**config.mk**
```make
export PLATFORM = ihp-sg13g2
export DESIGN_NAME = fp_int_mac
export DESIGN_NICKNAME = d
export VERILOG_FILES = /design/src/rtl/fp_int_mac.sv
export SDC_FILE = /design/constraint.sdc
export NUM_CORES = 1
export LEC_CHECK = 0
export BUFFER_PORTS_ARGS = -buffer_cell sg13g2_buf_2
export CAP_MARGIN = 10
export CORE_AREA = 25 25 229 333
export CTS_BUF_LIST = sg13g2_buf_8 sg13g2_buf_16
export DETAILED_ROUTE_END_ITERATION = 6
export DIE_AREA = 0 0 254 358
export PLACE_DENSITY = 0.57
export SLEW_MARGIN = 0
export SYNTH_ARGS = -nofsm -noshare
export SYNTH_HDL_FRONTEND = slang
export SYNTH_SLANG_ARGS = --single-unit
export TNS_END_PERCENT = 50
```
**constraint.sdc**
```tcl
create_clock -name clk -period 3.15 [get_ports clk]
set_clock_uncertainty 0.1 [all_clocks]
set_input_delay 0.4725 -clock clk [delete_from_list [all_inputs] [get_ports clk]]
set_output_delay 0.4725 -clock clk [all_outputs]
set_load 0.05 [all_outputs]
```
**src/rtl/fp_int_mac.sv**
```systemverilog
// fp_int_mac: FP16 activation x signed INT weight multiply-accumulate into a
// fixed-point accumulator aligned to a block exponent (exp_min).
// Sequence per operation: IDLE -> MUL (W_WIDTH cycles, serial shift-add)
// -> ALIGN (1 cycle) -> ACC (1 cycle, result and done registered).
// Optional feature macro: FP_INT_MAC_SAT_EN -- when defined, the ACC-stage
// addition saturates to the signed accumulator limits instead of wrapping.
module fp_int_mac #(
  parameter int ACT_WIDTH = 16,
  parameter int W_WIDTH   = 4,
  parameter int ACC_WIDTH = 32
) (
  input  logic                 clk,
  input  logic                 rst,
  input  logic                 start,
  input  logic [ACT_WIDTH-1:0] activation,
  input  logic [W_WIDTH-1:0]   weight,
  input  logic [4:0]           exp_min,
  input  logic [ACC_WIDTH-1:0] fixed_point_acc,
  output logic [4:0]           exp_out,
  output logic [ACC_WIDTH-1:0] fixed_point_out,
  output logic                 done
);

  localparam int FRAC_W = 10;
  localparam int MAN_W  = FRAC_W + 1;
  // Product of an unsigned 11-bit mantissa and a signed weight, with one
  // spare bit so negating the most negative product cannot overflow.
  localparam int PROD_W = MAN_W + W_WIDTH + 1;
  localparam int CNT_W  = (W_WIDTH > 1) ? $clog2(W_WIDTH) : 1;
  localparam logic [CNT_W-1:0] LAST_BIT = CNT_W'(W_WIDTH - 1);
  localparam logic [7:0] ACC_W8 = 8'(ACC_WIDTH);

  typedef enum logic [1:0] {IDLE, MUL, ALIGN, ACC} state_t;

  state_t                     state;
  logic [CNT_W-1:0]           cnt;
  logic signed [PROD_W-1:0]   mcand;
  logic signed [PROD_W-1:0]   prod;
  logic [W_WIDTH-1:0]         wbits;
  logic                       sign;
  logic                       inf_nan;
  logic [4:0]                 exp_eff;
  logic [4:0]                 exp_min_cap;
  logic signed [ACC_WIDTH-1:0] acc_in;
  logic signed [ACC_WIDTH-1:0] aligned;

  // Operand field decode (FP16 layout: sign, 5-bit exponent, 10-bit fraction)
  logic [4:0]       act_exp;
  logic [FRAC_W-1:0] act_frac;
  logic [MAN_W-1:0] act_man;
  logic [4:0]       act_exp_eff;

  // Datapath combinational values
  logic signed [PROD_W-1:0]    prod_signed;
  logic signed [ACC_WIDTH-1:0] prod_ext;
  logic signed [7:0]           shift_d;
  logic [7:0]                  shamt;
  logic signed [ACC_WIDTH-1:0] aligned_next;
  logic signed [ACC_WIDTH-1:0] sum_wrap;
  logic signed [ACC_WIDTH-1:0] sum_next;
  logic                        overflow;

  // Decode the raw activation; subnormals use an implicit 0 and exponent 1
  always_comb begin
    act_exp     = activation[ACT_WIDTH-2 -: 5];
    act_frac    = activation[FRAC_W-1:0];
    act_man     = {(act_exp != 5'd0), act_frac};
    act_exp_eff = (act_exp == 5'd0) ? 5'd1 : act_exp;
  end

  // Sign-apply, exponent alignment and accumulate for the ALIGN/ACC stages
  always_comb begin
    prod_signed = sign ? -prod : prod;
    prod_ext    = {{(ACC_WIDTH-PROD_W){prod_signed[PROD_W-1]}}, prod_signed};
    shift_d     = $signed({3'b000, exp_eff}) - $signed({3'b000, exp_min_cap});
    shamt       = shift_d[7] ? 8'(-shift_d) : 8'(shift_d);
    aligned_next = '0;
    if (inf_nan) begin
      aligned_next = '0;
    end else if (!shift_d[7]) begin
      if (shamt >= ACC_W8) aligned_next = '0;
      else                 aligned_next = prod_ext << shamt;
    end else begin
      if (shamt >= ACC_W8) aligned_next = {ACC_WIDTH{prod_ext[ACC_WIDTH-1]}};
      else                 aligned_next = prod_ext >>> shamt;
    end

    sum_wrap = acc_in + aligned;
    overflow = (acc_in[ACC_WIDTH-1] == aligned[ACC_WIDTH-1]) &&
               (sum_wrap[ACC_WIDTH-1] != acc_in[ACC_WIDTH-1]);
`ifdef FP_INT_MAC_SAT_EN
    if (overflow)
      sum_next = acc_in[ACC_WIDTH-1] ? {1'b1, {(ACC_WIDTH-1){1'b0}}}
                                     : {1'b0, {(ACC_WIDTH-1){1'b1}}};
    else
      sum_next = sum_wrap;
`else
    sum_next = sum_wrap;
`endif
  end

  // Control FSM, serial multiplier and registered outputs
  always_ff @(posedge clk or negedge rst) begin
    if (!rst) begin
      state           <= IDLE;
      cnt             <= '0;
      mcand           <= '0;
      prod            <= '0;
      wbits           <= '0;
      sign            <= 1'b0;
      inf_nan         <= 1'b0;
      exp_eff         <= '0;
      exp_min_cap     <= '0;
      acc_in          <= '0;
      aligned         <= '0;
      exp_out         <= '0;
      fixed_point_out <= '0;
      done            <= 1'b0;
    end else begin
      done <= 1'b0;
      case (state)
        IDLE: begin
          if (start) begin
            mcand       <= PROD_W'(act_man);
            prod        <= '0;
            wbits       <= weight;
            cnt         <= '0;
            sign        <= activation[ACT_WIDTH-1];
            inf_nan     <= (act_exp == 5'd31);
            exp_eff     <= act_exp_eff;
            exp_min_cap <= exp_min;
            acc_in      <= fixed_point_acc;
            state       <= MUL;
          end
        end
        MUL: begin
          // LSB-first; the weight MSB carries negative weight
          if (wbits[0]) begin
            if (cnt == LAST_BIT) prod <= prod - mcand;
            else                 prod <= prod + mcand;
          end
          mcand <= mcand <<< 1;
          wbits <= wbits >> 1;
          cnt   <= cnt + 1'b1;
          if (cnt == LAST_BIT) state <= ALIGN;
        end
        ALIGN: begin
          aligned <= aligned_next;
          state   <= ACC;
        end
        ACC: begin
          fixed_point_out <= sum_next;
          exp_out         <= exp_min_cap;
          done            <= 1'b1;
          state           <= IDLE;
        end
        default: state <= IDLE;
      endcase
    end
  end

endmodule

```
==> metrics, run 1 <==
Core Util, Final=roughly 38%; final WL=around 47000 µm; pre-CTS setup slack=around 0.42 ns; R2R Setup Slk=0.43 ns; pins over their slew limit=0; IO buf count=97; top_reg_cell synth=dfrbpq_1; wire length on Metal3=around 18000 µm; Metal2 WL=about 26000 µm; gr ovfl total=0; num rows=81; Setup crit start kind=register; simple-gate share of the synthesized area=19.9%; failing checks=max-fanout violations; Final period util=86.3%; Die Span X=approximately 250 µm; Mapped Area=0.0209 mm²; Least-Margin Pin Slew=roughly 0.45 ns; Final WS setup=between 0.4 and 0.5 ns; Critical Path Slowest Stage Cell=xor2_1; syn_area_per_cell=around 14 µm²; largest net degree at the start of global routing=17; CTS tree=done; vias per cell=between 6 and 7; Resized Gates After CTS=0; count of cell types in the netlist=33; DR top layer=Metal5; multiplexer share of the synthesized area=9.49%; Worst Path Buf+Inv=1; setup TNS=0 ns; gr usage total=under 10%; Worst slew margin=about four fifths; worst reg2reg path depth=14; Stages on worst setup path=14; initial antenna violation count=0; worst-path cell chain=nand2b_1, a21oi_1, o21ai_1, a21oi_1, o21ai_1, a21oi_1, mux2_1, xor2_1, buf_8, mux2_1, mux4_1, mux2_1, o21ai_1, o21ai_1; NumNets Final=1685; Max Root-Sink Buffers=3; die height=about 360 µm; post-layout min period=2.72 ns; H-tree levels=5; area grow syn2layout=14.9%; Num CTS Buffers=49; Clk Latency, worst-skew pair=approximately 0.30 ns; CP max stage delay=roughly 0.37 ns; Hold Path Cell Cnt=2; post-synthesis sequential area ratio=36.2%; Routed Antenna Nets=0; 1st-pass router iterations=4; CP max FO=8; number of remaining DRC errors=0; WL per Instance=29.1 µm; largest family of logic cells by synthesized area=compound AO/OA/AOI/OAI gates; clock root buffer=buf_16; outcome=complete, but fails checks; DPL Wire Length=roughly 39000 µm; ant diodes=0; CP arrival=roughly 2.8 ns; Die ar.=roughly 0.091 mm²; Initial DRC Count=766; first-pass GRT wire length=approximately 72000 µm; Critical Path RT=roughly 3.2 ns; Compound-Gate Fraction of Synth Area=about a fifth; Core ar.=roughly 0.062 mm²; Seq cells post-synth=between 150 and 200; Worst path top cell family by delay=compound AO/OA/AOI/OAI gates; endpoints failing hold=0; Hold Crit Class=register to register; fmax=0.368 GHz; crit end category=register; Sink Count=between 150 and 200; pins over their fanout limit=1; xor/xnor share of the synthesized area=approximately 7%; Setup-failing EPs final=0; # hold bufs at CTS=0; Mapped Nets=1534; TAP cells=0; Gate Count Post-Synth=1474; gpl congestion=around 0.54; Most Frequent Cell on Critical Path=o21ai_1; Yosys warning count=1; RSZ-0062 raised after global routing=no; Vias=roughly 11000; postcts setup bufs=0; layout cell share with drive strength beyond 1=about a tenth; number of global-route vias before repair=around 11000; initial core utilization=approximately 33%; I/O pin count=between 90 and 100; WL Metal4=slightly below 4000 µm; Clock transition at path regs=roughly 0.020 ns; WS Path Type=register to register; Max Cap Viol=0
synth_stat cells, types with 3 or more instances:
cell | n | share of area (%)
inv_1 | 66 | 1.7
buf_2 | 20 | 0.87
o21ai_1 | 188 | 8.2
nor2b_1 | 12 | 0.52
or4_1 | 5 | 0.35
nand4_1 | 13 | 0.68
nand3b_1 | 3 | 0.18
a21o_1 | 30 | 1.8
nand2b_1 | 15 | 0.65
buf_1 | 113 | 3.9
a22oi_1 | 37 | 1.9
nor2_1 | 104 | 3.6
a221oi_1 | 38 | 2.6
buf_4 | 6 | 0.42
dfrbpq_1 | 154 | 36
xor2_1 | 33 | 2.3
mux2_1 | 86 | 7.5
nor4_1 | 6 | 0.31
a21oi_1 | 128 | 5.6
and3_1 | 16 | 0.97
nand2_1 | 171 | 6.0
or2_1 | 24 | 1.0
nand3_1 | 40 | 1.7
nor3_1 | 40 | 1.7
or3_1 | 7 | 0.43
mux4_1 | 11 | 2.0
xnor2_1 | 70 | 4.9
and2_1 | 33 | 1.4
worst min-delay path: cells and delay by family (launching register included):
family           cells  cell delay (ns)
AO/OA/AOI/OAI        1             0.04
flip-flops           1             0.17
AND/OR/NAND/NOR      1             0.03
path summary, 6_finish.rpt:
path                                      from                  end
min reg2reg                fixed_point_out[27]  fixed_point_out[27]
max                                 exp_eff[0]          aligned[29]
min                        fixed_point_out[27]  fixed_point_out[27]
min in group asynchronous                  rst          aligned[24]
max reg2reg                         exp_eff[0]          aligned[29]
max in group asynchronous                  rst               cnt[0]
cells in the final DEF (no fill, tap or decap), drive strengths merged, types with 11 or more instances in the layout:
cell type	count
nand2	171
nand3	40
dfrbpq	154
and2	33
inv	72
xnor2	70
nor2	104
buf	289
a221oi	38
and3	16
or2	24
nor3	41
a21o	30
mux2	86
mux4	11
nand4	13
nor2b	12
xor2	33
a21oi	129
a22oi	37
nand2b	15
o21ai	188
sequential cells by signal (all words and copies together), names as in the netlist, 2 cells and up:
register,flops
acc_in,32
aligned,32
fixed_point_out,32
mcand,16
prod,16
exp_eff,5
exp_min_cap,5
exp_out,5
wbits,4
cnt,2
state,2
cells by family after synthesis:
family	Yosys count
DFF	154
muxes	97
buffers and inverters	206
and+or+nand+nor	492
AOI/OAI and AO/OA	422
xor gates and xnor gates	103
metal layers:
layer   track usage (%)  vias up
Metal3             9.17      425
Metal2             18.6     5046
Metal4            0.971        4
Metal1                -     5565
Metal5                0        -
through the flow:
stage / cell area (µm²) / cells / hold WS, ns
detailed placement: 21700 / 1574 / 0.176
global route: 24000 / 1629 / 0.193
floorplan: 20900 / 1474 / 0.162
finish: 24000 / 1629 / 0.180
global placement: 21700 / 1574 / 0.173
CTS: 24000 / 1629 / 0.182
final cells by class:
class	count	area (µm²)
inverter	66	359
sequential	154	7540
clock inverter	6	32.7
fill	3998	38400
multi-input combinational	1114	11800
clock buffer	49	2220
timing repair buffer	240	1970
Power of run 1 is left out: the tool's default activity adds up to more than one toggle a clock period on the data nets, which glitch-free logic cannot reach.
==> inputs of run 2 (changes only) <==
==> constraint.sdc (replaced) <==
create_clock -name clk -period 3.3 [get_ports clk]
set_clock_uncertainty 0.1 [all_clocks]
set_input_delay 0.495 -clock clk [delete_from_list [all_inputs] [get_ports clk]]
set_output_delay 0.495 -clock clk [all_outputs]
set_load 0.05 [all_outputs]
==> run 2 against run 1 <==
Against the previous run:
- the flow still finishes with violations (max-fanout violations)
- global-route usage is 0.050 points higher
- first-iteration DRC count increased by 5.7%
- core utilization is 0.093 points higher
- non-clock buffer count up 8
- register-to-register slack got worse by 0.08 ns
- sequential share of layout area is 0.076 points lower
- wire length grew 0.57%
- critical path type unchanged
==> metrics, run 2 (same netlist as run 1, synthesis figures left out) <==
outcome=complete, but fails checks; failing checks=max-fanout violations; area grow syn2layout=15.2%; largest net degree at the start of global routing=17 (unchanged); 1st-pass router iterations=5 (+1); number of remaining DRC errors=0 (unchanged); Critical Path Slowest Stage Cell=nor3_1; Placed Cells=1578 (+0.25%); gr ovfl total=0 (unchanged); die height=358 µm (unchanged); Initial DRC Count=810 (+5.7%); R2R Setup Slk=0.35 ns (-0.08 ns); Max Cap Viol=0 (unchanged); gr usage total=6.93% (+0.050 points); hold path endpoint=fixed_point_out[15]; Hold Path Cell Cnt=2 (unchanged); ant diodes=0 (unchanged); commonest non-fill, non-tap cell in the layout=o21ai_1; Least-Margin Pin Slew=0.485 ns (+0.0317 ns); worst-path cell chain=nand2b_1, a21oi_1, o21ai_1, a21oi_1, o21ai_1, a21oi_1, mux2_1, xor2_1, buf_2, buf_4, buf_1, buf_1, buf_1, a21oi_1, nor3_1, nor3_1, or3_1, a221oi_1; Die ar.=0.0909 mm² (unchanged); I/O pin count=98 (unchanged); clock root buffer=buf_16; CP max stage delay=0.21 ns (-0.16 ns); TAP cells=0 (unchanged); vias per cell=6.75 (-0.43%); Worst Path Buf+Inv=5 (+4); Vias=11000 (+0.054%); RR Startpoint=exp_eff[0]; first-pass GRT wire length=73100 µm (+1.1%); Die Span X=254 µm (unchanged); Core ar.=0.0623 mm² (unchanged); Worst path top cell family by delay=compound AO/OA/AOI/OAI gates; Resized Gates After CTS=0 (unchanged); Sink Count=154 (unchanged); initial core utilization=33.5% (unchanged); H-tree levels=5 (unchanged); Max Root-Sink Buffers=3 (unchanged); fmax=0.339 GHz (-7.8%); CP arrival=3.00 ns (+0.21 ns); Worst slew margin=80.7% (-1.3 points); Routed Antenna Nets=0 (unchanged); worst reg2reg path depth=18 (+4); Setup-failing EPs final=0 (unchanged); Num CTS Buffers=49 (unchanged); Critical Path RT=3.35 ns (+0.13 ns); Final Instance Count excl. Fillers=1637 (+0.49%); num rows=81 (unchanged); DPL Wire Length=38600 µm (-0.21%); Clk Latency, worst-skew pair=0.30 ns (about the same); Most Frequent Cell on Critical Path=a21oi_1; Setup crit start kind=register; WL per Instance=29.1 µm (about the same); Hold Startpoint=fixed_point_out[15]; final WL=47700 µm (+0.57%); Hold Crit Class=register to register; pins over their fanout limit=1 (unchanged); WS Path Type=register to register; RSZ-0062 raised after global routing=no; IO buf count=97 (unchanged); top flop regs=acc_in x32, aligned x32, fixed_point_out x32; endpoints failing hold=0 (unchanged); pins over their slew limit=0 (unchanged); most frequent cells in the layout=188 x o21ai_1, 171 x nand2_1, 154 x dfrbpq_1; Final period util=89.3% (+3.1 points); setup TNS=0 ns (unchanged); crit end category=register; layout cell share with drive strength beyond 1=9.41% (-0.41 points); gpl congestion=0.521 (-3.0%); reg2reg end=aligned[17]; Clock transition at path regs=0.02 ns (about the same); CP max FO=8 (unchanged); initial antenna violation count=0 (unchanged); NumNets Final=1693 (+0.47%); CTS tree=done; post-layout min period=2.95 ns (+0.231 ns); number of global-route vias before repair=10600 (+0.84%)
[run 2: worst max-delay path by stage]
stage / startpoint / end / slack [ns] / depth (start not counted)
floorplan: prod[2] / aligned[15] / 0.92 / 18
global route: exp_eff[0] / aligned[17] / 0.15 / 18
global placement: exp_eff[0] / aligned[17] / 0.49 / 15
CTS: exp_eff[0] / aligned[17] / 0.09 / 17
finish: exp_eff[0] / aligned[17] / 0.35 / 18
detailed placement: exp_eff[0] / aligned[17] / 0.1 / 17
[run 2: routing by layer]
| metal | GRT usage, % | vias to the layer above | share of wire [%] | wire length [µm] |
|---|---|---|---|---|
| Metal3 | 9.36 | 365 | 38 | 18100 |
| Metal2 | 18.9 | 5095 | 55 | 26400 |
| Metal1 | - | 5580 | - | - |
| Metal4 | 0.569 | 6 | 6.7 | 3200 |
| Metal5 | 0 | - | 0.021 | 10 |
[run 2: area by class of cell]
class	count	area, µm²
clock buffer	49	2220
clock inverter	6	32.7
fill	3973	38300
inverter	66	359
multi-input combinational	1114	11800
sequential	154	7540
timing repair buffer	248	2020
[run 2: what timing repair did]
item	CTS	global route
hold buffers	0	0
setup buffers	0	4
endpoints found under the setup margin	0	17
[run 2: worst reg2reg max path, stage by stage (launching register included)]
cell and delay (ns):
dfrbpq_1 0.18, nand2b_1 0.12, a21oi_1 0.10, o21ai_1 0.15
a21oi_1 0.10, o21ai_1 0.20, a21oi_1 0.14, mux2_1 0.18
xor2_1 0.11, buf_2 0.12, buf_4 0.10, buf_1 0.15
buf_1 0.19, buf_1 0.20, a21oi_1 0.10, nor3_1 0.21
nor3_1 0.08, or3_1 0.14, a221oi_1 0.12
[run 2: metrics by stage]
step / worst slack [ns] / hold WS (ns) / util (%) / cell area, µm²
final: 0.352 / 0.179 / 38.5 / 24000
after global routing: 0.153 / 0.191 / 38.5 / 24000
after CTS: 0.0869 / 0.181 / 38.5 / 24000
after detailed placement: 0.0973 / 0.175 / 34.9 / 21700
after global placement: 0.492 / 0.171 / 34.9 / 21700
after floorplan: 0.917 / 0.162 / - / 20900
Power of run 2 is left out for the same reason.
==> inputs of run 3 (changes only) <==
--- a/config.mk
+++ b/config.mk
@@ -11,7 +11,7 @@
 export CTS_BUF_LIST = sg13g2_buf_8 sg13g2_buf_16
 export DETAILED_ROUTE_END_ITERATION = 6
 export DIE_AREA = 0 0 254 358
-export PLACE_DENSITY = 0.57
+export PLACE_DENSITY = 0.59
 export SLEW_MARGIN = 0
 export SYNTH_ARGS = -nofsm -noshare
 export SYNTH_HDL_FRONTEND = slang
==> constraint.sdc (replaced) <==
create_clock -name clk -period 2.7 [get_ports clk]
set_clock_uncertainty 0.1 [all_clocks]
set_input_delay 0.405 -clock clk [delete_from_list [all_inputs] [get_ports clk]]
set_output_delay 0.405 -clock clk [all_outputs]
set_load 0.05 [all_outputs]
==> run 3 against run 2 <==
Against the previous run:
- first-iteration DRC count up 0.62%
- global-route usage rose by 0.060 points
- critical path depth decreased by 4
- largest cell class unchanged
- the flow still finishes with violations (max-fanout violations)
- sequential share of layout area is 0.37 points lower
- fmax up 14%
- critical path type unchanged
- flip-flop and latch count stayed put
- worst setup slack worse by 0.24 ns
- cell area rose by 1.2%
- die area stayed put
- core utilization increased by 0.46 points
==> metrics, run 3 (same netlist as run 1, synthesis figures left out) <==
H-tree levels=5 (unchanged); area of the multi-input gates=0.0118 mm² (about the same); fmax=0.387 GHz (+14%); DPL Wire Length=39600 µm (+2.6%); Max Cap Viol=0 (unchanged); Max Root-Sink Buffers=3 (unchanged); layout cell share with drive strength beyond 1=10.7% (+1.3 points); Final WS setup=0.116 ns (-0.236 ns); pins over their slew limit=0 (unchanged); pre-CTS setup slack=0.0826 ns (-0.0147 ns); I/O pin count=98 (unchanged); NumNets Final=1723 (+1.8%); worst-path cell chain=nand2b_1, a21oi_1, o21ai_1, a21oi_1, o21ai_1, buf_1, a221oi_1, xor2_1, buf_1, buf_2, nand2_1, o21ai_1, a221oi_1, o21ai_1; GR Metal4 Demand/Resource=0.937% (+0.37 points); pins over their fanout limit=1 (unchanged); Setup-failing EPs final=0 (unchanged); vias per cell=6.76 (+0.23%); WS Path Type=register to register; CP arrival=2.66 ns (-0.34 ns); die height=358 µm (unchanged); failing checks=max-fanout violations; largest net degree at the start of global routing=17 (unchanged); crit end category=register; Final period util=95.7% (+6.4 points); Clock transition at path regs=0.02 ns (about the same); Num CTS Buffers=49 (unchanged); Routed Antenna Nets=0 (unchanged); number of global-route vias before repair=10700 (+1.1%); post-layout min period=2.58 ns (-0.364 ns); RSZ-0062 raised after global routing=yes; fill count=4037 (+1.6%); Critical Path Slowest Stage Cell=xor2_1; Critical Path RT=2.77 ns (-0.58 ns); initial antenna violation count=0 (unchanged); GRT busiest layer=Metal2; Least-Margin Pin Slew=0.433 ns (-0.0522 ns); Die ar.=0.0909 mm² (unchanged); CP max stage delay=0.36 ns (+0.15 ns); most frequent cells in the layout=188 x o21ai_1, 171 x nand2_1, 154 x dfrbpq_1, 154 x buf_1, 127 x a21oi_1; initial core utilization=33.5% (unchanged); commonest non-fill, non-tap cell in the layout=o21ai_1; gr ovfl total=0 (unchanged); first-pass GRT wire length=73900 µm (+1.1%); num rows=81 (unchanged); gr usage total=6.99% (+0.060 points); Sink Count=154 (unchanged); 1st-pass router iterations=6 (+1); Worst slew margin=82.7% (+2.1 points); area grow syn2layout=16.6%; CTS tree=done; ant diodes=0 (unchanged); CP max FO=8 (unchanged); Vias=11300 (+2.1%); WL per Instance=29.0 µm (-0.58%); Core ar.=0.0623 mm² (unchanged); Clk Latency, worst-skew pair=0.31 ns (about the same); outcome=complete, but fails checks; Die Span X=254 µm (unchanged); Metal2 usage=19.3% (+0.34 points); Initial DRC Count=815 (+0.62%); register area=0.00754 mm² (unchanged); gpl congestion=0.537 (+3.0%); # hold bufs at CTS=0 (unchanged); GRT Metal3 Usage=9.02% (-0.34 points); number of remaining DRC errors=0 (unchanged); top flop regs=acc_in x32, aligned x32, fixed_point_out x32; Most Frequent Cell on Critical Path=o21ai_1; clock root buffer=buf_16; Hold Crit Class=primary input to register; endpoints failing hold=0 (unchanged); IO buf count=97 (unchanged); R2R Setup Slk=0.12 ns (-0.24 ns); final WL=48300 µm (+1.2%); TAP cells=0 (unchanged); Setup crit start kind=register
run 3: cell count changes in the layout (fill, tap and decap cells not counted):
cell     delta
nor2_2      +1
buf_4       +4
a21oi_1     -1
nor2_1      -1
a21oi_2     +1
buf_2      +18
buf_1       +8
run 3: area by class of cell:
class / instances / share of cell area (%)
timing repair buffer: 278 / 9.48
inverter: 66 / 1.48
clock inverter: 6 / 0.134
clock buffer: 49 / 9.14
multi-input combinational: 1114 / 48.7
sequential: 154 / 31.0
run 3: path summary, 6_finish.rpt:
| kind | startpoint | to | cells past startpoint |
|---|---|---|---|
| setup reg to reg | exp_min_cap[0] | aligned[26] | 14 |
| max in group asynchronous | rst | aligned[7] | 4 |
| hold reg to reg | fixed_point_out[15] | fixed_point_out[15] | 2 |
| hold / removal | fixed_point_acc[4] | acc_in[4] | 3 |
| setup / recovery | exp_min_cap[0] | aligned[26] | 14 |
| min in group asynchronous | rst | acc_in[12] | 2 |
run 3: through the flow:
stage	hold slack (ns)	cell area, µm²	setup TNS [ns]	utilization [%]	std cells
after floorplan	0.162	20900	0	-	1474
after global placement	0.172	22000	0	35.4	1611
after detailed placement	0.175	22000	0	35.4	1611
after CTS	0.124	24300	0	39.0	1666
after global routing	0.0374	24300	-0.0248	39.0	1667
final	0.163	24300	0	39.0	1667
run 3: critical path, delay by kind of cell (launching register included):
family	cells	cell delay (ns)
flip-flops	1	0.20
AO/OA/AOI/OAI	8	1.09
AND/OR/NAND/NOR	2	0.23
XOR/XNOR	1	0.36
buffers and inverters	3	0.48
run 3: repair_timing:
action / CTS / global route
setup endpoints to repair: 0 / 7
setup buffers: 0 / 1
gates resized for setup: 0 / 2
run 3: per-layer routing:
layer / routed length, µm / vias to the layer above
Metal1: - / 5626
Metal3: 17900 / 473
Metal4: 4300 / 2
Metal5: 1 / -
Metal2: 26100 / 5173
Power of run 3 is left out for the same reason.
